The PDK used here is ASAP7 with modified .lib files: the timing, capacitance and power values were changed, while the .lef, .gds and wire RC files are unchanged. All results below are for the modified .lib, and differ from what the original PDK gives.

===== src/rtl/dc_ipu_addr_pkg.sv =====
`default_nettype none
// ============================================================================
// Module   : dc_ipu_addr_pkg
// Purpose  : Shared types for the IPU address-scan sequencer.
//            scan_state_e - sequencer FSM state encoding.
// Revision : 1.0 - initial release
// ============================================================================
package dc_ipu_addr_pkg;

  typedef enum logic [1:0] {
    IDLE = 2'd0,
    RUN  = 2'd1,
    DONE = 2'd2
  } scan_state_e;

endpackage : dc_ipu_addr_pkg
`default_nettype wire


===== src/rtl/dc_ipu_addr_dda.sv =====
`default_nettype none
// ============================================================================
// Module   : dc_ipu_addr_dda
// Purpose  : One-axis coordinate accumulator. Holds (2n+1)*step for the
//            current pixel/line index n.
// Ports    : clk, nreset (async, active-low), clr (sync clear),
//            init  - load step (index 0),
//            adv   - add 2*step (index n -> n+1),
//            step  - step value, unsigned fixed point,
//            acc   - current accumulator value (wraps mod 2^DATA_WIDTH).
// Revision : 1.0 - initial release
// ============================================================================
module dc_ipu_addr_dda #(
  parameter int DATA_WIDTH = 24
) (
  input  logic                  clk,
  input  logic                  nreset,
  input  logic                  clr,
  input  logic                  init,
  input  logic                  adv,
  input  logic [DATA_WIDTH-1:0] step,
  output logic [DATA_WIDTH-1:0] acc
);

  logic [DATA_WIDTH-1:0] acc_d;
  logic [DATA_WIDTH-1:0] acc_q;

  always_comb begin
    acc_d = acc_q;
    if (clr) begin
      acc_d = '0;
    end else if (init) begin
      acc_d = step;
    end else if (adv) begin
      acc_d = acc_q + (step << 1);
    end
  end

  always_ff @(posedge clk or negedge nreset) begin
    if (!nreset) begin
      acc_q <= '0;
    end else begin
      acc_q <= acc_d;
    end
  end

  assign acc = acc_q;

endmodule : dc_ipu_addr_dda
`default_nettype wire


===== src/rtl/dc_ipu_addr_scan_ctrl.sv =====
`default_nettype none
// ============================================================================
// Module   : dc_ipu_addr_scan_ctrl
// Purpose  : Raster scan sequencer for the IPU address-compute pipeline.
//            Emits doubled, centre-aligned source coordinates
//            x=(2i+1)*hstep, y=(2j+1)*vstep for a cfg_out_w x cfg_out_h
//            frame over a valid/ready stream.
// Ports    : clk, nreset (async, active-low), clr (sync abort),
//            start, cfg_out_w/h, cfg_hstep/vstep  - frame request/config,
//            out_valid/ready, out_xdata/ydata, out_eol/eof - beat stream,
//            busy (state != IDLE), done (pulse after last beat accepted).
// Revision : 1.0 - initial release
// ============================================================================
module dc_ipu_addr_scan_ctrl
  import dc_ipu_addr_pkg::*;
#(
  parameter int DATA_WIDTH  = 24,
  parameter int FRACT_WIDTH = 12,
  parameter int CNT_WIDTH   = 12
) (
  input  logic                  clk,
  input  logic                  nreset,
  input  logic                  clr,
  input  logic                  start,
  input  logic [CNT_WIDTH-1:0]  cfg_out_w,
  input  logic [CNT_WIDTH-1:0]  cfg_out_h,
  input  logic [DATA_WIDTH-1:0] cfg_hstep,
  input  logic [DATA_WIDTH-1:0] cfg_vstep,
  output logic                  out_valid,
  input  logic                  out_ready,
  output logic [DATA_WIDTH-1:0] out_xdata,
  output logic [DATA_WIDTH-1:0] out_ydata,
  output logic                  out_eol,
  output logic                  out_eof,
  output logic                  busy,
  output logic                  done
);

  // The fixed-point format must leave at least one integer bit.
  generate
    if (FRACT_WIDTH >= DATA_WIDTH) begin : g_bad_fract
      $error("FRACT_WIDTH must be smaller than DATA_WIDTH");
    end
  endgenerate

  scan_state_e           state_d, state_q;
  logic [CNT_WIDTH-1:0]  w_d, w_q, h_d, h_q;
  logic [CNT_WIDTH-1:0]  x_cnt_d, x_cnt_q, y_cnt_d, y_cnt_q;
  logic [DATA_WIDTH-1:0] hstep_d, hstep_q, vstep_d, vstep_q;
  logic                  out_valid_d, out_valid_q;
  logic                  out_eol_d, out_eol_q, out_eof_d, out_eof_q;
  logic                  busy_d, busy_q, done_d, done_q;
  logic                  x_init, x_adv, y_init, y_adv;
  logic                  xfer;
  logic                  line_end;

  assign xfer     = out_valid_q & out_ready;
  assign line_end = (x_cnt_q == w_q - CNT_WIDTH'(1));

  always_comb begin
    state_d     = state_q;
    w_d         = w_q;
    h_d         = h_q;
    hstep_d     = hstep_q;
    vstep_d     = vstep_q;
    x_cnt_d     = x_cnt_q;
    y_cnt_d     = y_cnt_q;
    out_valid_d = out_valid_q;
    x_init      = 1'b0;
    x_adv       = 1'b0;
    y_init      = 1'b0;
    y_adv       = 1'b0;

    case (state_q)
      IDLE: begin
        if (start) begin
          w_d     = cfg_out_w;
          h_d     = cfg_out_h;
          hstep_d = cfg_hstep;
          vstep_d = cfg_vstep;
          x_cnt_d = '0;
          y_cnt_d = '0;
          if ((cfg_out_w == '0) || (cfg_out_h == '0)) begin
            state_d     = DONE;
            out_valid_d = 1'b0;
          end else begin
            state_d     = RUN;
            out_valid_d = 1'b1;
            x_init      = 1'b1;
            y_init      = 1'b1;
          end
        end
      end
      RUN: begin
        if (xfer) begin
          // The registered eof flag marks the final beat of the frame.
          if (out_eof_q) begin
            state_d     = DONE;
            out_valid_d = 1'b0;
          end else if (line_end) begin
            x_cnt_d = '0;
            y_cnt_d = y_cnt_q + CNT_WIDTH'(1);
            x_init  = 1'b1;
            y_adv   = 1'b1;
          end else begin
            x_cnt_d = x_cnt_q + CNT_WIDTH'(1);
            x_adv   = 1'b1;
          end
        end
      end
      DONE: begin
        state_d = IDLE;
      end
      default: begin
        state_d     = IDLE;
        out_valid_d = 1'b0;
      end
    endcase

    if (clr) begin
      state_d     = IDLE;
      out_valid_d = 1'b0;
      x_cnt_d     = '0;
      y_cnt_d     = '0;
      x_init      = 1'b0;
      x_adv       = 1'b0;
      y_init      = 1'b0;
      y_adv       = 1'b0;
    end

    // Flags are derived from the next-cycle counters so they line up with
    // the registered beat data.
    out_eol_d = out_valid_d && (x_cnt_d == w_d - CNT_WIDTH'(1));
    out_eof_d = out_eol_d && (y_cnt_d == h_d - CNT_WIDTH'(1));
    busy_d    = (state_d != IDLE);
    done_d    = (state_d == DONE);
  end

  always_ff @(posedge clk or negedge nreset) begin
    if (!nreset) begin
      state_q     <= IDLE;
      w_q         <= '0;
      h_q         <= '0;
      hstep_q     <= '0;
      vstep_q     <= '0;
      x_cnt_q     <= '0;
      y_cnt_q     <= '0;
      out_valid_q <= 1'b0;
      out_eol_q   <= 1'b0;
      out_eof_q   <= 1'b0;
      busy_q      <= 1'b0;
      done_q      <= 1'b0;
    end else begin
      state_q     <= state_d;
      w_q         <= w_d;
      h_q         <= h_d;
      hstep_q     <= hstep_d;
      vstep_q     <= vstep_d;
      x_cnt_q     <= x_cnt_d;
      y_cnt_q     <= y_cnt_d;
      out_valid_q <= out_valid_d;
      out_eol_q   <= out_eol_d;
      out_eof_q   <= out_eof_d;
      busy_q      <= busy_d;
      done_q      <= done_d;
    end
  end

  // hstep_d/vstep_d carry the incoming config on the start cycle, so the
  // accumulators load the new frame's step in the same edge as the latch.
  dc_ipu_addr_dda #(
    .DATA_WIDTH (DATA_WIDTH)
  ) u_dda_x (
    .clk    (clk),
    .nreset (nreset),
    .clr    (clr),
    .init   (x_init),
    .adv    (x_adv),
    .step   (hstep_d),
    .acc    (out_xdata)
  );

  dc_ipu_addr_dda #(
    .DATA_WIDTH (DATA_WIDTH)
  ) u_dda_y (
    .clk    (clk),
    .nreset (nreset),
    .clr    (clr),
    .init   (y_init),
    .adv    (y_adv),
    .step   (vstep_d),
    .acc    (out_ydata)
  );

  assign out_valid = out_valid_q;
  assign out_eol   = out_eol_q;
  assign out_eof   = out_eof_q;
  assign busy      = busy_q;
  assign done      = done_q;

endmodule : dc_ipu_addr_scan_ctrl
`default_nettype wire


===== config.mk =====
export PLATFORM = asap7
export DESIGN_NAME = dc_ipu_addr_scan_ctrl
export DESIGN_NICKNAME = d
export VERILOG_FILES = /design/src/rtl/dc_ipu_addr_pkg.sv /design/src/rtl/dc_ipu_addr_dda.sv /design/src/rtl/dc_ipu_addr_scan_ctrl.sv
export SDC_FILE = /design/constraint.sdc
export NUM_CORES = 1
export LEC_CHECK = 0
export ABC_AREA = 1
export BUFFER_PORTS_ARGS = -buffer_cell BUFx2_ASAP7_75t_R
export CAP_MARGIN = 20
export CORE_MARGIN = 3
export CORE_UTILIZATION = 50
export CORNER = WC
export DETAILED_ROUTE_END_ITERATION = 6
export PLACE_DENSITY = 0.7
export REMOVE_ABC_BUFFERS = 1
export SYNTH_ARGS = -nofsm -noshare
export SYNTH_HDL_FRONTEND = slang
export SYNTH_HIERARCHICAL = 1
export SYNTH_MINIMUM_KEEP_SIZE = 0
export SYNTH_SLANG_ARGS = --single-unit
export WC_NLDM_LIB_FILES = /design/modified/asap7sc7p5t_AO_RVT_SS_nldm_211120.lib /design/modified/asap7sc7p5t_INVBUF_RVT_SS_nldm_220122.lib /design/modified/asap7sc7p5t_OA_RVT_SS_nldm_211120.lib /design/modified/asap7sc7p5t_SIMPLE_RVT_SS_nldm_211120.lib /design/modified/asap7sc7p5t_SEQ_RVT_SS_nldm_220123.lib

===== constraint.sdc =====
# times in ps, capacitances in fF
create_clock -name clk -period 1660 [get_ports clk]
set_input_delay 332 -clock clk [delete_from_list [all_inputs] [get_ports clk]]
set_output_delay 332 -clock clk [all_outputs]
set_load 2 [all_outputs]

===== asap7_excerpts/config.mk =====
# Some lines of asap7/config.mk
# The design's config.mk overrides what is set with ?=.
export DONT_USE_CELLS          = *x1p*_ASAP7* *xp*_ASAP7*
export DONT_USE_CELLS          += SDF* ICG*
export MIN_ROUTING_LAYER       ?= M2
export MIN_CLK_ROUTING_LAYER   ?= M4
export MAX_ROUTING_LAYER       ?= M7

===== asap7_excerpts/tech.lef =====
# Some lines of asap7/lef/asap7_tech_1x_201209.lef
LAYER M2
  TYPE ROUTING ;
  DIRECTION HORIZONTAL ;
  WIDTH 0.018 ;
  PITCH 0.045 0.036 ;
END M2
LAYER M3
  TYPE ROUTING ;
  DIRECTION VERTICAL ;
  PITCH 0.036 ;
  WIDTH 0.018 ;
END M3
LAYER M4
  TYPE ROUTING ;
  DIRECTION HORIZONTAL ;
  PITCH 0.048 ;
  WIDTH 0.024 ;
END M4
LAYER M5
  TYPE ROUTING ;
  DIRECTION VERTICAL ;
  PITCH 0.048 ;
  WIDTH 0.024 ;
END M5
LAYER M6
  TYPE ROUTING ;
  DIRECTION HORIZONTAL ;
  PITCH 0.064 ;
  WIDTH 0.032 ;
END M6
LAYER M7
  TYPE ROUTING ;
  DIRECTION VERTICAL ;
  PITCH 0.064 ;
  WIDTH 0.032 ;
  TYPE ROUTING ;
  DIRECTION VERTICAL ;
END M7
# Some lines of asap7/lef/asap7sc7p5t_28_R_1x_220121a.lef
SITE asap7sc7p5t
  CLASS CORE ;
  SIZE 0.054 BY 0.270 ;
END asap7sc7p5t

===== asap7_excerpts/setRC.tcl =====
# Some lines of asap7/setRC.tcl
# Resistance in kohm and capacitance in fF, per um of wire. Final timing uses extracted values instead.
set_layer_rc -layer M2 -resistance 4.62311E-02 -capacitance 1.84542E-01
set_layer_rc -layer M3 -resistance 3.63251E-02 -capacitance 1.53955E-01
set_layer_rc -layer M4 -resistance 2.03083E-02 -capacitance 1.89434E-01
set_layer_rc -layer M5 -resistance 1.93005E-02 -capacitance 1.71593E-01
set_layer_rc -layer M6 -resistance 1.18619E-02 -capacitance 1.76146E-01
set_layer_rc -layer M7 -resistance 1.25311E-02 -capacitance 1.47030E-01
set_wire_rc -signal -resistance 3.23151E-02 -capacitance 1.73323E-01
set_wire_rc -clock -resistance 5.13971E-02 -capacitance 1.44549E-01

===== asap7_excerpts/modified/cells.lib =====
/* Modified .lib (not the original ASAP7 values) */
/* Excerpt of the modified library that the flow read. It holds, for a selection of cell families,
   the type with the most total area after synthesis of run 1. Some cells of the worst setup path
   after layout of run 1 are included. Some of that path's arcs have their delay table, with only
   the index points near the path's slews and loads. Where several tables fit an arc's edges, the
   slowest sets its delay; tables that set no delay on this path are left out. The other tables are
   samples, cut to their first index points. All files have the units and conditions of the first.
   Other cells, attributes and tables are omitted. */
/* /design/modified/asap7sc7p5t_AO_RVT_SS_nldm_211120.lib (modified) */
library (asap7sc7p5t_AO_RVT_SS_nldm_211120) {
  delay_model : table_lookup;
  capacitive_load_unit (1,ff);
  leakage_power_unit : "1pW";
  time_unit : "1ps";
  voltage_unit : "1V";
  nom_voltage : 0.63;
  lu_table_template (delay_template_7x7_x1) {
    variable_1 : input_net_transition;
    variable_2 : total_output_net_capacitance;
  }
  cell (AO21x1_ASAP7_75t_R) {
    area : 0.08748;
    leakage_power () {
      value : 2489.09;
    }
    pin (Y) {
      direction : output;
      function : "(A1 * A2) + (B)";
      timing () {
        related_pin : "B";
        timing_sense : positive_unate;
        timing_type : combinational;
        when : "(!A1 * A2)";
        cell_fall (delay_template_7x7_x1) {
          index_1 ("10, 20, 40, 80, 160");
          index_2 ("0.72, 1.44");
          values ( \
            "51.7648, 59.1132", \
            "55.4921, 62.8587", \
            "62.9758, 70.3462", \
            "73.7763, 81.681", \
            "89.312, 97.6301" \
          );
        }
      }
    }
    pin (A1) {
      direction : input;
      capacitance : 0.499071;
    }
    pin (A2) {
      direction : input;
      capacitance : 0.512404;
    }
    pin (B) {
      direction : input;
      capacitance : 0.513267;
    }
  }
}
/* /design/modified/asap7sc7p5t_INVBUF_RVT_SS_nldm_220122.lib (modified) */
library (asap7sc7p5t_INVBUF_RVT_SS_nldm_211120) {
  lu_table_template (delay_template_7x7_x1) {
    variable_1 : input_net_transition;
    variable_2 : total_output_net_capacitance;
  }
  cell (BUFx2_ASAP7_75t_R) {
    area : 0.0729;
    leakage_power () {
      value : 3451.2;
    }
    pin (Y) {
      direction : output;
      function : "A";
      timing () {
        related_pin : "A";
        timing_sense : positive_unate;
        timing_type : combinational;
        cell_rise (delay_template_7x7_x1) {
          index_1 ("5, 10, 20");
          index_2 ("1.44, 2.88");
          values ( \
            "30.0207, 36.5369", \
            "32.3542, 38.8995", \
            "36.7733, 43.2596" \
          );
        }
      }
    }
    pin (A) {
      direction : input;
      capacitance : 0.673645;
    }
  }
  cell (INVx1_ASAP7_75t_R) {
    area : 0.04374;
    leakage_power () {
      value : 919.305;
    }
    pin (Y) {
      direction : output;
      function : "!A";
    }
    pin (A) {
      direction : input;
      capacitance : 0.723457;
    }
  }
  cell (INVx3_ASAP7_75t_R) {
    area : 0.0729;
    pin (Y) {
      direction : output;
      function : "!A";
      timing () {
        related_pin : "A";
        timing_sense : negative_unate;
        timing_type : combinational;
        cell_rise (delay_template_7x7_x1) {
          index_1 ("40, 80, 160, 320");
          index_2 ("5.76, 11.52, 23.04");
          values ( \
            "32.7732, 46.5342, 73.2752", \
            "44.1792, 62.1189, 89.7684", \
            "59.1063, 84.2533, 120.842", \
            "78.1665, 113.301, 164.271" \
          );
        }
      }
    }
    pin (A) {
      direction : input;
      capacitance : 2.05271;
    }
  }
}
/* /design/modified/asap7sc7p5t_OA_RVT_SS_nldm_211120.lib (modified) */
library (asap7sc7p5t_OA_RVT_SS_nldm_211120) {
  lu_table_template (delay_template_7x7_x1) {
    variable_1 : input_net_transition;
    variable_2 : total_output_net_capacitance;
  }
  cell (OA21x2_ASAP7_75t_R) {
    area : 0.10206;
    leakage_power () {
      value : 4292.57;
    }
    pin (Y) {
      direction : output;
      function : "(A1 * B) + (A2 * B)";
    }
    pin (A1) {
      direction : input;
      capacitance : 0.579696;
    }
    pin (A2) {
      direction : input;
      capacitance : 0.613504;
    }
    pin (B) {
      direction : input;
      capacitance : 0.600717;
    }
  }
  cell (OAI21x1_ASAP7_75t_R) {
    area : 0.11664;
    pin (Y) {
      direction : output;
      function : "(!A1 * !A2) + (!B)";
      timing () {
        related_pin : "B";
        timing_sense : negative_unate;
        timing_type : combinational;
        when : "(!A1 * A2)";
        cell_rise (delay_template_7x7_x1) {
          index_1 ("20, 40");
          index_2 ("0.72, 1.44");
          values ( \
            "20.8719, 25.5966", \
            "27.5517, 34.1503" \
          );
        }
      }
    }
    pin (A1) {
      direction : input;
      capacitance : 1.16191;
    }
    pin (A2) {
      direction : input;
      capacitance : 0.988035;
    }
    pin (B) {
      direction : input;
      capacitance : 1.31934;
    }
  }
}
/* /design/modified/asap7sc7p5t_SIMPLE_RVT_SS_nldm_211120.lib (modified) */
library (asap7sc7p5t_SIMPLE_RVT_SS_nldm_211120) {
  lu_table_template (delay_template_7x7_x1) {
    variable_1 : input_net_transition;
    variable_2 : total_output_net_capacitance;
  }
  power_lut_template (power_template_7x7_x1) {
    variable_1 : input_transition_time;
    variable_2 : total_output_net_capacitance;
  }
  cell (AND2x2_ASAP7_75t_R) {
    area : 0.08748;
    leakage_power () {
      value : 4110.4;
    }
    pin (Y) {
      direction : output;
      function : "(A * B)";
      internal_power () {
        related_pin : "B";
        rise_power (power_template_7x7_x1) {
          index_1 ("5, 10");
          index_2 ("1.44, 2.88");
          values ( \
            "0.105524, 0.110122", \
            "0.104234, 0.108527" \
          );
        }
      }
    }
    pin (A) {
      direction : input;
      capacitance : 0.644394;
    }
    pin (B) {
      direction : input;
      capacitance : 0.706159;
    }
  }
  cell (AND2x4_ASAP7_75t_R) {
    area : 0.1458;
    pin (Y) {
      direction : output;
      function : "(A * B)";
      timing () {
        related_pin : "A";
        timing_sense : positive_unate;
        timing_type : combinational;
        cell_fall (delay_template_7x7_x1) {
          index_1 ("10, 20, 40, 80, 160, 320");
          index_2 ("5.76, 11.52, 23.04");
          values ( \
            "29.7006, 36.4449, 48.7933", \
            "32.7081, 39.4569, 51.8152", \
            "38.921, 45.6504, 58.0299", \
            "49.1405, 56.0715, 68.499", \
            "62.9761, 70.2825, 82.9183", \
            "81.6683, 89.59, 102.705" \
          );
        }
      }
    }
    pin (A) {
      direction : input;
      capacitance : 1.37205;
    }
    pin (B) {
      direction : input;
      capacitance : 1.31742;
    }
  }
  cell (MAJx2_ASAP7_75t_R) {
    area : 0.13122;
    leakage_power () {
      value : 3901.44;
    }
    pin (Y) {
      direction : output;
      function : "(A * B) + (A * C) + (B * C)";
      timing () {
        related_pin : "A";
        timing_sense : positive_unate;
        timing_type : combinational;
        cell_rise (delay_template_7x7_x1) {
          index_1 ("5, 10");
          index_2 ("1.44, 2.88");
          values ( \
            "28.8561, 34.2155", \
            "30.2442, 35.5887" \
          );
        }
      }
    }
    pin (A) {
      direction : input;
      capacitance : 0.767114;
    }
    pin (B) {
      direction : input;
      capacitance : 1.4438;
    }
    pin (C) {
      direction : input;
      capacitance : 1.21802;
    }
  }
  cell (NAND2x1_ASAP7_75t_R) {
    area : 0.08748;
    leakage_power () {
      value : 2651.74;
    }
    pin (Y) {
      direction : output;
      function : "(!A) + (!B)";
      timing () {
        related_pin : "B";
        timing_sense : negative_unate;
        timing_type : combinational;
        cell_fall (delay_template_7x7_x1) {
          index_1 ("40, 80, 160, 320");
          index_2 ("1.44, 2.88, 5.76");
          values ( \
            "22.887, 30.8977, 43.967", \
            "29.7636, 40.8407, 57.222", \
            "38.4121, 53.6251, 76.3958", \
            "48.2965, 69.4468, 100.886" \
          );
        }
      }
      internal_power () {
        related_pin : "B";
        rise_power (power_template_7x7_x1) {
          index_1 ("5, 10, 20");
          index_2 ("0.72, 1.44");
          values ( \
            "0.148641, 0.15329", \
            "0.142536, 0.148357", \
            "0.137796, 0.140936" \
          );
        }
      }
    }
    pin (A) {
      direction : input;
      capacitance : 1.18387;
    }
    pin (B) {
      direction : input;
      capacitance : 1.18329;
    }
  }
  cell (NAND3x1_ASAP7_75t_R) {
    area : 0.16038;
    pin (Y) {
      direction : output;
      function : "(!A) + (!B) + (!C)";
      timing () {
        related_pin : "A";
        timing_sense : negative_unate;
        timing_type : combinational;
        cell_rise (delay_template_7x7_x1) {
          index_1 ("10, 20, 40");
          index_2 ("0.72, 1.44, 2.88, 5.76, 11.52");
          values ( \
            "16.0235, 21.1147, 31.0023, 49.836, 87.4615", \
            "19.5383, 24.5236, 34.3346, 53.3918, 90.767", \
            "25.725, 31.6887, 41.5063, 60.8694, 98.3376" \
          );
        }
      }
    }
    pin (A) {
      direction : input;
      capacitance : 1.54278;
    }
    pin (B) {
      direction : input;
      capacitance : 1.49902;
    }
    pin (C) {
      direction : input;
      capacitance : 1.43268;
    }
  }
  cell (NOR2x1_ASAP7_75t_R) {
    area : 0.08748;
    leakage_power () {
      value : 2353.4;
    }
    pin (Y) {
      direction : output;
      function : "(!A * !B)";
      timing () {
        related_pin : "A";
        timing_sense : negative_unate;
        timing_type : combinational;
        cell_rise (delay_template_7x7_x1) {
          index_1 ("5, 10");
          index_2 ("0.72, 1.44");
          values ( \
            "22.3115, 29.7517", \
            "24.9229, 32.4182" \
          );
        }
      }
    }
    pin (A) {
      direction : input;
      capacitance : 1.04363;
    }
    pin (B) {
      direction : input;
      capacitance : 1.06078;
    }
  }
  cell (OR4x1_ASAP7_75t_R) {
    area : 0.10206;
    leakage_power () {
      value : 2344.8;
    }
    pin (Y) {
      direction : output;
      function : "(A) + (B) + (C) + (D)";
      timing () {
        related_pin : "A";
        timing_sense : positive_unate;
        timing_type : combinational;
        cell_rise (delay_template_7x7_x1) {
          index_1 ("5, 10, 20");
          index_2 ("0.72, 1.44");
          values ( \
            "28.8065, 36.0985", \
            "31.6068, 38.9002", \
            "36.8903, 44.1989" \
          );
        }
      }
    }
    pin (A) {
      direction : input;
      capacitance : 0.742344;
    }
    pin (B) {
      direction : input;
      capacitance : 0.683239;
    }
    pin (C) {
      direction : input;
      capacitance : 0.677843;
    }
    pin (D) {
      direction : input;
      capacitance : 0.703428;
    }
  }
  cell (TIEHIx1_ASAP7_75t_R) {
    area : 0.04374;
    leakage_power () {
      value : 2.66331;
    }
    pin (H) {
      direction : output;
      function : "1";
    }
  }
  cell (XOR2x2_ASAP7_75t_R) {
    area : 0.16038;
    leakage_power () {
      value : 7537.6;
    }
    pin (Y) {
      direction : output;
      function : "(A * !B) + (!A * B)";
      timing () {
        related_pin : "A";
        timing_sense : positive_unate;
        timing_type : combinational;
        when : "!B";
        cell_rise (delay_template_7x7_x1) {
          index_1 ("5, 10");
          index_2 ("1.44, 2.88");
          values ( \
            "47.299, 56.0415", \
            "49.3846, 58.1084" \
          );
        }
      }
    }
    pin (A) {
      direction : input;
      capacitance : 0.915035;
    }
    pin (B) {
      direction : input;
      capacitance : 0.973248;
    }
  }
}
/* /design/modified/asap7sc7p5t_SEQ_RVT_SS_nldm_220123.lib (modified) */
library (asap7sc7p5t_SEQ_RVT_SS_nldm_220123) {
  lu_table_template (delay_template_7x7) {
    variable_1 : input_net_transition;
    variable_2 : total_output_net_capacitance;
  }
  power_lut_template (passive_power_template_7x1) {
    variable_1 : input_transition_time;
  }
  cell (DFFASRHQNx1_ASAP7_75t_R) {
    area : 0.37908;
    leakage_power () {
      value : 10611.6;
    }
    pin (QN) {
      direction : output;
      function : "IQN";
      timing () {
        related_pin : "CLK";
        timing_sense : non_unate;
        timing_type : rising_edge;
        cell_fall (delay_template_7x7) {
          index_1 ("20, 40");
          index_2 ("1.44, 2.88, 5.76");
          values ( \
            "135.226, 155.395, 184.569", \
            "145.03, 165.213, 194.367" \
          );
        }
      }
    }
    pin (CLK) {
      direction : input;
      capacitance : 0.468701;
      internal_power () {
        when : "(!D * !RESETN * !SETN * !QN)";
        rise_power (passive_power_template_7x1) {
          index_1 ("5, 10");
          values ( \
            "0.210145, 0.208589" \
          );
        }
      }
    }
    pin (D) {
      direction : input;
      capacitance : 0.570036;
    }
    pin (RESETN) {
      direction : input;
      capacitance : 0.760347;
    }
    pin (SETN) {
      direction : input;
      capacitance : 1.10852;
    }
    ff (IQN,IQNN) {
      clear : "!SETN";
      clocked_on : "CLK";
      next_state : "!D";
      preset : "!RESETN";
    }
  }
}

Results with the modified .lib:
After elaboration in Yosys (flattened, before gate mapping)
Index checks and enable logic that the tools add are counted.

word-level totals
  bits of input ports = 77
  logic and storage cells = 90
  bits in writable memories = 0
  latch bits = 0
  memories kept = 0
  ROM bits = 0
  register bits = 151

cells by class
  bitwise gates (word level) = 1
  mux-type cells = 53
  reduce and logical (&&, ||, !) cells = 9
  equal/unequal tests = 6
  magnitude comparators = 0
  divide/modulo/power cells = 0
  shifts and indexed selects = 0
  add/sub/neg operators = 7
  multiply operators = 0

operators by type and width
  cell                                                 number
  2-to-1 mux 24 bit                                    10
  2-to-1 mux 12 bit                                    14
  adder 24 bit                                         2
  one-hot mux 12 bit (2 select lines)                  2
  equality test 12 bit                                 3
  subtractor 12 x 1 -> 12 bit, second input constant   3
  adder 12 x 1 -> 12 bit, second input constant        2
  logical NOT 12 bit                                   2
  2-to-1 mux 1 bit                                     19
  2-to-1 mux 2 bit                                     5
  nonzero test 3 bit                                   2
  equality test 2 bit, second input constant           2
  one-hot mux 2 bit (2 select lines)                   1
  one-hot mux 1 bit (3 select lines)                   1
  equality test 2 x 1 -> 1 bit, second input constant  1
  logical AND 1 bit                                    2
  logical NOT 2 bit                                    1
  one-hot mux 1 bit (2 select lines)                   1
  nonzero test 2 bit                                   1
  AND 1 bit                                            1
  logical OR 1 bit                                     1

Depth between registers and ports, before layout
Gate-level depths: netlist of run 1.

  depth in word-level cells = 10
  gate-level depth with buffers = 22

Modules after synthesis
The synthesis of run 1 kept the hierarchy.

by module, submodules not included
  module                 sequential area each (µm²)  cells an instance  times used  area each (µm²)
  dc_ipu_addr_scan_ctrl  38.666                      759                1           99.829
  dc_ipu_addr_dda        9.098                       441                2           48.989

Worst setup path before layout of run 1
No wires, ideal clock.

  path type = input -> register
  start point = in start
  end point = reg u_dda_x.acc_q[9], in the netlist u_dda_x/acc[9]
  slack = 348.0 ps
  stages on the path = 17
  data required time = 1606.1 ps
  buffers on the path = 5
  data arrival time = 1258.2 ps
  path through = AND3x1 BUFx3 BUFx3 BUFx3 BUFx2 BUFx2 AO21x1 NAND2x1 INVx1 FAx1 INVx1 AND3x2 OAI21x1 NAND2x1 XNOR2x2 NAND2x1 AO22x2

between the ends
  longest elaborated chain between the ends = 6

ends and longest elaborated chain
  element                 line                         RTL
  start: declaration      dc_ipu_addr_scan_ctrl.sv:24  input logic start,
  2-to-1 mux 24 bit       dc_ipu_addr_scan_ctrl.sv:76  if (start) begin
  2-to-1 mux 24 bit       dc_ipu_addr_scan_ctrl.sv:74  case (state_q)
  net hstep_d[0]          dc_ipu_addr_scan_ctrl.sv:49  logic [DATA_WIDTH-1:0] hstep_d, hstep_q, vstep_d, vstep_q;
  adder 24 bit            dc_ipu_addr_dda.sv:35        acc_d = acc_q + (step << 1);
  2-to-1 mux 24 bit       dc_ipu_addr_dda.sv:34        end else if (adv) begin
  2-to-1 mux 24 bit       dc_ipu_addr_dda.sv:32        end else if (init) begin
  2-to-1 mux 24 bit       dc_ipu_addr_dda.sv:30        if (clr) begin
  end signal: assignment  dc_ipu_addr_dda.sv:41        acc_q <= '0;
  end signal: assignment  dc_ipu_addr_dda.sv:43        acc_q <= acc_d;
  end: declaration        dc_ipu_addr_dda.sv:26        logic [DATA_WIDTH-1:0] acc_q;

The timed path passes the listed nets, and every way through them passes these cells. The select of a mux whose other input is x is not followed.
A chain may end at the register's enable or synchronous reset.

Final worst setup path of run 1
  start point = reg w_q[1]
  end point = reg u_dda_x.acc_q[3], in the netlist u_dda_x/acc[3]

between the ends
  longest elaborated chain between the ends = 9

ends and longest elaborated chain
  element                                 line                          RTL
  start: declaration                      dc_ipu_addr_scan_ctrl.sv:47   logic [CNT_WIDTH-1:0] w_d, w_q, h_d, h_q;
  start signal: assignment                dc_ipu_addr_scan_ctrl.sv:155  w_q <= w_d;
  subtractor 12 x 1 -> 12 bit (*)         dc_ipu_addr_scan_ctrl.sv:58   assign line_end = (x_cnt_q == w_q - CNT_WIDTH'(1));
  equality test 12 bit (*)                dc_ipu_addr_scan_ctrl.sv:58
  2-to-1 mux 1 bit (*)                    dc_ipu_addr_scan_ctrl.sv:100  end else if (line_end) begin
  2-to-1 mux 1 bit (*)                    dc_ipu_addr_scan_ctrl.sv:97   if (out_eof_q) begin
  2-to-1 mux 1 bit (*)                    dc_ipu_addr_scan_ctrl.sv:95   if (xfer) begin
  one-hot mux 1 bit (2 select lines) (*)  dc_ipu_addr_scan_ctrl.sv:74
  2-to-1 mux 1 bit (*)                    dc_ipu_addr_scan_ctrl.sv:120  if (clr) begin
  net x_init                              dc_ipu_addr_scan_ctrl.sv:53   logic x_init, x_adv, y_init, y_adv;
  2-to-1 mux 24 bit                       dc_ipu_addr_dda.sv:32
  2-to-1 mux 24 bit                       dc_ipu_addr_dda.sv:30

The timed path passes the listed nets; every way through them passes the cells marked *.

Cells and area after synthesis of run 1, for the excerpt's cell types
instances and area
  library cell                   number  area (µm²)
  DFFASRHQNx1                    150     56.862
  NAND2x1                        349     30.531
  AND2x2                         206     18.021
  NAND3x1                        66      10.585
  INVx1                          199     8.704
  AO21x1                         91      7.961
  XOR2x2                         36      5.774
  OA21x2                         55      5.613
  OAI21x1                        45      5.249
  NOR2x1                         53      4.636
  AND2x4                         25      3.645
  MAJx2                          24      3.149
  BUFx2                          31      2.260
  INVx3                          29      2.114
  OR4x1                          6       0.612
  TIEHIx1                        3       0.131
  types not in the excerpt (26)  273     31.959
  all cells                      1641    197.807

Cell delays on the worst setup path of the routed design of run 1
Extracted parasitics: loads include the wires, and delays are computed at the effective capacitance, not at the whole load.

launch
  path type = register -> register
  launch clock arrival = 183.0 ps

arc by arc
  library cell  pins       transitions   input wire delay (ps)  input transition (ps)  output load (fF)  arc delay (ps)  output arrival (ps)
  DFFASRHQNx1   CLK -> QN  rise -> fall  0.0                    31.2                   4.96              181.8           364.8
  AND2x4        A -> Y     fall -> fall  0.3                    118.0                  5.98              55.7            420.9
  AND2x4        A -> Y     fall -> fall  0.6                    22.7                   7.56              35.3            456.8
  NAND3x1       A -> Y     fall -> rise  0.5                    23.4                   4.00              42.9            500.2
  NAND2x1       B -> Y     rise -> fall  0.3                    101.6                  1.62              33.6            534.0
  NAND3x1       A -> Y     fall -> rise  0.1                    39.9                   0.94              27.5            561.6
  AND3x2        C -> Y     rise -> rise  0.1                    47.5                   5.37              55.7            617.4
  AND4x2        A -> Y     rise -> rise  0.9                    43.9                   14.50             90.6            708.8
  NAND2x1       B -> Y     rise -> fall  1.7                    104.7                  3.33              47.6            758.0
  NAND2x1       B -> Y     fall -> rise  0.2                    66.0                   3.25              50.8            809.0
  INVx3         A -> Y     rise -> fall  0.5                    63.6                   33.43             82.2            891.7
  AND3x2        B -> Y     fall -> fall  2.0                    143.6                  18.92             85.5            979.2
  INVx3         A -> Y     fall -> rise  7.3                    96.6                   12.52             68.7            1055.2
  AND2x2        B -> Y     rise -> rise  0.9                    89.4                   15.14             81.1            1137.3
  INVx2         A -> Y     rise -> fall  2.2                    102.5                  7.01              55.8            1195.3
  AO21x1        B -> Y     fall -> fall  2.7                    66.9                   0.57              68.7            1266.7
  AO21x1        B -> Y     fall -> fall  0.0                    26.6                   1.37              64.6            1331.3
  OAI21x1       B -> Y     fall -> rise  0.1                    39.6                   0.61              26.4            1357.8

end of the path
  data arrival time = 1357.8 ps
  data required time = 1785.8 ps
  slack = 428.0 ps

Results with the modified .lib:
==> results of run 1 <==
cell usage after synthesis (all sizes together) (6+ instances only):
library cell / n
NOR2: 53
INV: 257
AO22: 6
OAI22: 12
NAND3: 68
AO32: 6
OAI21: 45
OA21: 55
AND3: 77
BUF: 43
AOI21: 14
OR3: 6
OR4: 6
MAJ: 24
DFFASRHQN: 150
AND2: 231
AO21: 93
XOR2: 38
XNOR2: 30
NAND2: 405
AND4: 12
flip-flops by register name (all words and copies together) (netlist names):
| signal | count |
|---|---|
| h_q | 12 |
| x_cnt_q | 12 |
| hstep_q | 24 |
| u_dda_y/acc | 24 |
| vstep_q | 24 |
| u_dda_x/acc | 24 |
| out_eol | 1 |
| w_q | 12 |
| done | 1 |
| y_cnt_q | 12 |
| busy | 1 |
| out_valid | 1 |
| out_eof | 1 |
| state_q | 1 |
metrics by stage:
| stage | utilization | setup TNS [ps] | std cells | power (mW) | hold WS [ps] |
|---|---|---|---|---|---|
| 3_5_place_dp | 0.559 | 0 | 2028 | 0.312 | 150 |
| 5_1_grt | 0.572 | 0 | 2060 | 0.388 | 137 |
| 2_1_floorplan | - | -11738 | 1745 | 0.283 | 143 |
| 6_report | 0.572 | 0 | 2060 | 0.371 | 150 |
| 3_3_place_gp | 0.559 | 0 | 2028 | 0.310 | 150 |
| 4_1_cts | 0.572 | 0 | 2060 | 0.374 | 144 |
how the worst min path moves through the flow:
stage / startpoint / to / slack (ps)
2_1_floorplan: u_dda_x/acc[14] / u_dda_x/acc[14] / 143
3_3_place_gp: u_dda_x/acc[15] / u_dda_x/acc[15] / 150
3_5_place_dp: u_dda_y/acc[14] / u_dda_y/acc[14] / 150
4_1_cts: nreset / h_q[2] / 144
5_1_grt: nreset / h_q[2] / 137
6_report: nreset / h_q[2] / 150
area by class of cell:
type	count	share of cell area
multi-input combinational	1188	0.566
clock buffer	22	0.0191
timing repair buffer	139	0.0475
tap	144	0.0191
sequential	150	0.258
clock inverter	10	0.00324
inverter	257	0.0571
tie	150	0.0298
metal layers:
metal / GRT usage / up-vias
M2: 0.176 / 7540
M3: 0.149 / 671
M6: 0 / 2
M7: 0 / -
M5: 0.0271 / 6
M4: 0.0282 / 140
M1: - / 5460
cells by family (layout without fill, tap and decap cells):
family,Yosys count,in the layout
simple gates,862,862
buf+inv,300,428
compound gates,232,232
flops,150,150
xor+xnor,68,68
fa+ha+maj,26,26
other cells,3,150
report_power, final:
part,total (mW),switching (mW),internal [mW]
registers,0.0976,0.0147,0.0820
logic,0.212,0.137,0.0708
clock network,0.0619,0.0383,0.0234
total,0.371,0.190,0.176
==> reports/results.tsv, run 1 <==
stage	metric	value	unit
synth	synth.largest_area_cell	DFFASRHQNx1	
synth	netlist.area_leader.share	0.287	
synth	synth-seq-cells	150	
critical_path	required	1786	ps
critical_path	reg2reg_to	u_dda_x/acc[3]	
sta	fmax	0.812	GHz
global_routing	grt_pass1_wl	6710	um
critical_path	cp_top_family	simple AND/OR/NAND/NOR gates	
cells_and_area	area_growth	11.3	%
placement	hpwlAfterDp	3490	um
route	via_count	13800	
critical_path	path_cells	AND2x4 > AND2x4 > NAND3x1 > NAND2x1 > NAND3x1 > AND3x2 > AND4x2 > NAND2x1 > NAND2x1 > INVx3 > AND3x2 > INVx3 > AND2x2 > INVx2 > AO21x1 > AO21x1 > OAI21x1	
global_routing	grt_remaining_overflow	0	
critical_path	crit_slowest_cell	DFFASRHQNx1	
sta	setup_viol	0	
floorplan	num_rows	72	
clock_tree	cts.path.max_buffers	2	
synth	synth.distinct_cells	42	
route	firstDrtPassIters	4	
sta	fin_crit	1232	ps
critical_path	reg2regPathDepth	17	
clock_tree	clk_pin_slew	33	ps
sta	finalMaxSlewViolations	0	
clock_tree	hold_buffers	0	
cells_and_area	nets	1982	
clock_tree	cts_resized	0	
floorplan	fp.dieH	25.9	um
critical_path	crit_arrival	1358	ps
synth	synth-xor-area-share	0.0559	
clock_tree	clockRootBuffer	BUFx4	
floorplan	design.die.area	670	um2
sta	relSlewSlack	0.233	
sta	fin_crit_sh	0.742	
placement	pre_cts_ws	312	ps
global_routing	grt_max_degree	70	
cells_and_area	fillers	2176	
power_and_ir_drop	p_leak	4600	nW
cells_and_area	seq_area	56.9	um2
cells_and_area	drive_gt1_frac	0.352	
synth	avgSynthCellArea	0.121	um2
critical_path	path_class	reg -> reg	
placement	placed_area	215	um2
power_and_ir_drop	ir_worst_vdd	0.000678	V
route	dr_wl_m3	2010	um
flow_run	maxCapViolations	0	
clock_tree	clkSinkCount	150	
critical_path	worstReg2RegStart	w_q[1]	
critical_path	crit_path_end	u_dda_x/acc[3]	
critical_path	critical_path.startpoint	w_q[1]	
route	ant_nets	0	
sta	fin_ws	428	ps
cells_and_area	multiInputGateArea	125	um2
synth	synth_comb_area_leader	simple AND/OR/NAND/NOR gates	
global_routing	grt_pass1_vias	12900	
synth	syn_inst	1641	
floorplan	die_x	25.9	um
sta	rsz0062_at_grt	no	
placement	gp_congestion	0.599	
synth	synth_compound_area_frac	0.122	
clock_tree	cts_inserted_buffers	17	
critical_path	worst-path-stages	17	
placement	portBuffers	129	
synth	synth-simple-area-share	0.434	
route	viasPerCell	6.71	
worst_hold_path	hold_class	in -> async	
synth	yosysWarnings	34	
cells_and_area	most-common-layout-cells	NAND2x1, AND2x2, INVx1, DFFASRHQNx1, TIEHIx1	
critical_path	cp.buffers_inverters	3	
cells_and_area	mostFrequentLayoutCell	NAND2x1	
floorplan	start_util	0.513	
synth	synth_area	198	um2
synth	synth_area_leaders	DFFASRHQNx1, NAND2x1, AND2x2	
run_status	status	finished clean	
synth	synthAdderAreaFrac	0.0180	
sta	worst_pin_slew	245	ps
critical_path	endpoint_kind	flop	
route	drt_iter0_drc	245	
sta	final.setup_skew	13.3	ps
global_routing	grt_use_total	0.0779	
clock_tree	htree_levels	4	
floorplan	core	385	um2
critical_path	slowest_delay	182	ps
clock_tree	clk_latency	186	ps
route	wl_m4	459	um
cells_and_area	num_antenna_cells	0	
floorplan	io_pins	130	
route	drc_errors	0	
clock_tree	cts_tree	built	
cells_and_area	design_area	220	um2
route	avgRoutedWirePerCell	2.11	um
critical_path	cp_max_fo	32	
sta	hold_viol_final	0	
synth	yosysSeqAreaShare	0.287	
power_and_ir_drop	power_density	1690	nW/um2
critical_path	crit_top_cell	NAND2x1	
critical_path	critPathLaunchType	flop	
synth	yosys_most_used_dff	DFFASRHQNx1	
route	drt_wl_total	4340	um
synth	ys_async_sr_fraction	1.00	
route	m2_length	1670	um
critical_path	reg2reg_slack	428	ps
clock_tree	cts_setup_buffers	0	
(Power assumes the default switching activity.)
==> run 2, diff against run 1 <==
- clock period: 1660 -> 1245 ps (I/O delays scaled with it)
Results with the modified .lib:
==> run 2 against run 1 <==
Effect of this change:
- die area unchanged
- maximum frequency is 8.4% higher
- clock power up 31%
- clock skew fell by 0.73 ps
- critical path depth stayed put
- flip-flop and latch count unchanged
- via count is 0.17% higher
- cell count increased by 0.24%
- global-route usage fell by 0.13 points
- critical endpoint unchanged
==> reports/results.tsv, run 2 (synthesis gave the netlist of run 1 again) <==
stage	metric	value	unit	change
clock_tree	clk_pin_slew	33	ps	about the same
sta	relSlewSlack	0.194		-0.0396
power_and_ir_drop	ir_worst_vdd	0.000834	V	+23%
route	dr.max_layer_used	M5		
floorplan	start_util	0.513		unchanged
clock_tree	clk_latency	184	ps	-2 ps
cells_and_area	num_antenna_cells	0		unchanged
clock_tree	hold_buffers	0		unchanged
route	ant_nets	0		unchanged
critical_path	crit_arrival	1260	ps	-98 ps
route	via_count	13800		+0.17%
sta	fin_crit	1136	ps	-95.7 ps
placement	dp.cells	2033		+0.25%
route	m2_length	1690	um	+0.90%
power_and_ir_drop	p_leak	4620	nW	+0.47%
sta	fmax	0.880	GHz	+8.4%
cells_and_area	final_util	0.573		+0.00144
floorplan	core	385	um2	unchanged
floorplan	num_rows	72		unchanged
route	drc_errors	0		unchanged
clock_tree	cts.path.max_buffers	2		unchanged
critical_path	reg2regPathDepth	17		unchanged
cells_and_area	area_growth	11.6	%	
critical_path	worstReg2RegStart	w_q[1]		
clock_tree	cts_tree	built		
route	wl_m4	414	um	-9.8%
clock_tree	cts_setup_buffers	0		unchanged
critical_path	reg2reg_slack	109	ps	-319 ps
placement	gp_congestion	0.580		-3.1%
clock_tree	clockRootBuffer	BUFx4		
sta	fin_hold_ws	62.8	ps	-86.9 ps
clock_tree	cts_resized	0		unchanged
global_routing	grt_max_degree	87		+24%
sta	fin_crit_sh	0.913		+0.171
route	drt_wl_total	4330	um	-0.18%
power_and_ir_drop	power_density	2230	nW/um2	+32%
critical_path	cp_max_fo	16		-50%
route	viasPerCell	6.70		about the same
route	firstDrtPassIters	4		unchanged
route	avgRoutedWirePerCell	2.10	um	-0.43%
clock_tree	htree_levels	4		unchanged
sta	finalMaxSlewViolations	0		unchanged
sta	final.setup_skew	12.6	ps	-0.732 ps
route	drt_iter0_drc	248		+1.2%
clock_tree	cts_inserted_buffers	17		unchanged
placement	portBuffers	129		unchanged
cells_and_area	mostFrequentLayoutCell	NAND2x1		
critical_path	required	1369	ps	-417 ps
cells_and_area	most-common-layout-cells	NAND2x1, AND2x2, INVx1, DFFASRHQNx1, TIEHIx1		
flow_run	maxCapViolations	0		unchanged
global_routing	grt_pass1_wl	6590	um	-1.8%
sta	rsz0062_at_grt	no		
sta	worst_pin_slew	258	ps	+12.7 ps
sta	setup_viol	0		unchanged
clock_tree	clkSinkCount	150		unchanged
floorplan	io_pins	130		unchanged
critical_path	endpoint_kind	flop		
sta	hold_viol_final	0		unchanged
route	dr_wl_m3	2070	um	+3.2%
floorplan	fp.dieH	25.9	um	unchanged
floorplan	design.die.area	670	um2	unchanged
floorplan	die_x	25.9	um	unchanged
cells_and_area	drive_gt1_frac	0.354		+0.00169
global_routing	grt_use_total	0.0766		-0.00132
critical_path	critPathLaunchType	flop		
worst_hold_path	hold_class	in -> async		
global_routing	grt_pass1_vias	12600		-2.7%
critical_path	reg2reg_to	u_dda_x/acc[3]		
cells_and_area	nets	1987		+0.25%
critical_path	path_class	reg -> reg		
cells_and_area	fin_cells	2065		+0.24%
placement	hpwlAfterDp	3470	um	-0.64%
run_status	status	finished clean		
global_routing	grt_remaining_overflow	0		unchanged
## run 2: cell types whose count changed in the layout (fill, tap and decap cells not counted), moves of 2 or more
cell / previous run / this run
BUFx6f: 0 / 3
BUFx3: 1 / 3
BUFx12f: 2 / 0
INVx3: 32 / 34
BUFx8: 2 / 4
## run 2: worst max path at each step
stage	start	to	slack, ps
after floorplan	start	u_dda_x/acc[3]	-703
after global placement	start	u_dda_y/acc[13]	122
after detailed placement	start	u_dda_x/acc[13]	112
after CTS	w_q[1]	u_dda_x/acc[3]	110
after global routing	w_q[1]	u_dda_x/acc[3]	73
final	w_q[1]	u_dda_x/acc[3]	109
## run 2: layer usage
metal  vias to the layer above  global-route usage
M1                        5465                   -
M2                        7648               0.170
M3                         613               0.151
M4                         117              0.0286
M5                           0              0.0236
M6                           0                   0
M7                           -                   0
## run 2: where the power goes
part	switching, mW	internal, mW	total (mW)
Combinational	0.184	0.0947	0.282
Sequential	0.0195	0.109	0.130
Clock	0.0511	0.0300	0.0812
Total	0.254	0.234	0.493
## run 2: layout make-up
| class | count | area, um2 |
|---|---|---|
| tie cells | 150 | 6.56 |
| fillers | 2177 | 165 |
| multi-input cells | 1188 | 125 |
| flip-flops and latches | 150 | 56.9 |
| clock buffers | 21 | 3.97 |
| well taps | 144 | 4.20 |
| clock inverters | 11 | 0.816 |
| repair buffers | 144 | 11.2 |
| inverters | 257 | 12.6 |
## run 2: critical path, cell delays in order (launching register included)
cell and delay (ps):
DFFASRHQNx1 183, AND2x4 56, AND2x4 35, NAND3x1 44
NAND2x1 35, NAND3x1 28, AND3x2 52, AND4x2 89
NAND2x1 48, NAND2x1 48, INVx3 20, AND3x2 59
INVx3 67, AND2x2 81, INVx2 55, AO21x1 68
AO21x1 65, OAI21x1 27
## run 2: through the flow
stage                     cell area, um2  TNS (ps)  power (mW)  setup WS [ps]
after floorplan                      201    -37875       0.377           -703
after global placement               216         0       0.412            122
after detailed placement             216         0       0.414            112
after CTS                            221         0       0.496            110
after global routing                 221         0       0.513           73.0
final                                221         0       0.493            109
==> run 3, diff against run 2 <==
- MAX_ROUTING_LAYER: default -> M5
- clock period: 1245 -> 1145 ps (I/O delays scaled with it)
Results with the modified .lib:
==> run 3 against run 2 <==
Effect of this change:
- the flow now finishes with violations (slew limit)
- largest power group unchanged
- cell count about the same
- sequential share of layout area shrank 0.13 points
- design area up 0.50%
- clock power is 19% higher
- count of clock-buffer cells in the layout increased by 2
- via count down 1.3%
- register-to-register slack lost 42 ps
- first-iteration DRC count fell by 8.9%
- die area is the same
- hold slack worse by 34 ps
==> reports/results.tsv, run 3 (synthesis gave the netlist of run 1 again) <==
stage	metric	value	unit	change
critical_path	cp.buffers_inverters	3		unchanged
route	wl_m4	398	um	-3.9%
placement	gp_congestion	0.661		+14%
route	drt_iter0_drc	226		-8.9%
critical_path	required	1269	ps	-100 ps
power_and_ir_drop	power_density	2450	nW/um2	+9.8%
clock_tree	cts_tree	built		
critical_path	path_class	reg -> reg		
sta	worst_pin_slew	321	ps	+63.4 ps
cells_and_area	mostFrequentLayoutCell	NAND2x1		
route	drc_errors	0		unchanged
sta	finalSetupTns	0	ps	unchanged
run_status	status	finished with violations		
cells_and_area	nets	1989		+0.10%
sta	fin_crit	1078	ps	-58.0 ps
floorplan	start_util	0.513		unchanged
sta	fin_hold_ws	28.3	ps	-34.5 ps
power_and_ir_drop	p_total	0.544	mW	+10%
power_and_ir_drop	p_leak	4680	nW	+1.1%
critical_path	cp_max_fo	15		-1
critical_path	endpoint_kind	flop		
run_status	failed_checks	slew limit		
route	m2_length	1670	um	-0.89%
critical_path	cp_top_family	simple AND/OR/NAND/NOR gates		
critical_path	path_cells	AND2x4 > AND2x4 > NAND3x1 > NAND2x1 > NAND3x1 > AND3x2 > AND4x2 > NAND2x1 > NAND2x1 > INVx3 > AND3x2 > INVx3 > AND2x2 > INVx2 > AO21x1 > AO21x1 > OAI21x1		
cells_and_area	most-common-layout-cells	NAND2x1, AND2x2, INVx1, DFFASRHQNx1, TIEHIx1		
placement	hpwlAfterDp	3440	um	-0.81%
sta	final.setup_skew	16.5	ps	+3.87 ps
critical_path	critPathLaunchType	flop		
cells_and_area	drive_gt1_frac	0.355		+0.000672
global_routing	grt_use_total	0.101		+0.0244
sta	relSlewSlack	-0.00447		-0.198
floorplan	fp.dieH	25.9	um	unchanged
clock_tree	cts_inserted_buffers	17		unchanged
clock_tree	clk_pin_slew	35	ps	+2 ps
clock_tree	cts_setup_buffers	0		unchanged
placement	portBuffers	129		unchanged
clock_tree	clk_latency	189	ps	+5 ps
sta	fmax	0.927	GHz	+5.4%
global_routing	grt_max_degree	82		-5.7%
sta	fin_crit_sh	0.942		+0.0290
critical_path	reg2regPathDepth	17		unchanged
clock_tree	htree_levels	4		unchanged
global_routing	grt_remaining_overflow	0		unchanged
route	via_count	13700		-1.3%
clock_tree	clkSinkCount	150		unchanged
cells_and_area	fin_cells	2067		+0.097%
global_routing	grt_pass1_vias	12900		+2.6%
critical_path	critical_path.startpoint	w_q[1]		
placement	pre_cts_ws	77.2	ps	-35.1 ps
clock_tree	hold_buffers	0		unchanged
clock_tree	cts_resized	0		unchanged
flow_run	maxCapViolations	0		unchanged
clock_tree	clockRootBuffer	BUFx4		
placement	dp.cells	2035		+0.098%
critical_path	crit_top_cell	NAND2x1		
critical_path	crit_slowest_cell	DFFASRHQNx1		
floorplan	num_rows	72		unchanged
critical_path	crit_arrival	1202	ps	-58 ps
cells_and_area	area_growth	12.2	%	
cells_and_area	num_antenna_cells	0		unchanged
floorplan	design.die.area	670	um2	unchanged
critical_path	worst-path-stages	17		unchanged
floorplan	core	385	um2	unchanged
sta	hold_viol_final	0		unchanged
sta	finalMaxSlewViolations	6		+6
critical_path	worstReg2RegStart	w_q[1]		
route	firstDrtPassIters	6		+2
route	dr.max_layer_used	M5		
route	ant_nets	0		unchanged
cells_and_area	final_util	0.576		+0.00288
power_and_ir_drop	ir_worst_vdd	0.000965	V	+16%
route	avgRoutedWirePerCell	2.08	um	-0.79%
clock_tree	cts.path.max_buffers	2		unchanged
sta	setup_viol	0		unchanged
global_routing	grt_pass1_wl	6720	um	+2.0%
cells_and_area	design_area	222	um2	+0.50%
placement	placed_area	216	um2	+0.16%
route	viasPerCell	6.61		-1.4%
floorplan	io_pins	130		unchanged
sta	rsz0062_at_grt	no		
route	drt_wl_total	4300	um	-0.69%
route	dr_wl_m3	2080	um	+0.14%
floorplan	die_x	25.9	um	unchanged
worst_hold_path	hold_class	in -> async		
critical_path	slowest_delay	187	ps	+4 ps
sta	fin_ws	66.7	ps	-42.0 ps
[run 3: cell count changes in the layout (fill, tap and decap cells not counted), sizes merged]
cell | previous run | this run
INV | 268 | 266
BUF | 165 | 169
[run 3: cell type report]
type                    count  area, um2
flip-flops and latches    150       56.9
clock inverters             9      0.685
inverters                 257       12.6
repair buffers            146       11.5
fillers                  2162        163
clock buffers              23       4.86
well taps                 144       4.20
tie cells                 150       6.56
multi-input cells        1188        125
[run 3: report_power, final]
part / leakage, nW / internal, mW / switching (mW)
Sequential: 865 / 0.119 / 0.0214
Combinational: 3610 / 0.103 / 0.199
Clock: 198 / 0.0389 / 0.0579
Total: 4680 / 0.261 / 0.278
[run 3: layer usage]
layer | GRT usage | vias to the layer above
M7 | - | -
M6 | - | 0
M5 | 0.0215 | 0
M4 | 0.0278 | 121
M3 | 0.155 | 612
M2 | 0.173 | 7456
M1 | - | 5474
[run 3: worst reg2reg max path, delay by kind of cell, from the launching register on]
kind	cells	stage delay (ps)
compound gates	3	161
buf+inv	3	119
simple gates	11	550
flops	1	187
[run 3: path summary, 6_finish.rpt]
kind / endpoint / slack [ps]
max: u_dda_x/acc[3] / 67
min: h_q[6] / 28
max reg2reg: u_dda_x/acc[3] / 67
min reg2reg: u_dda_y/acc[15] / 150
max in group asynchronous: hstep_q[13] / 865
min in group clk: done / 80
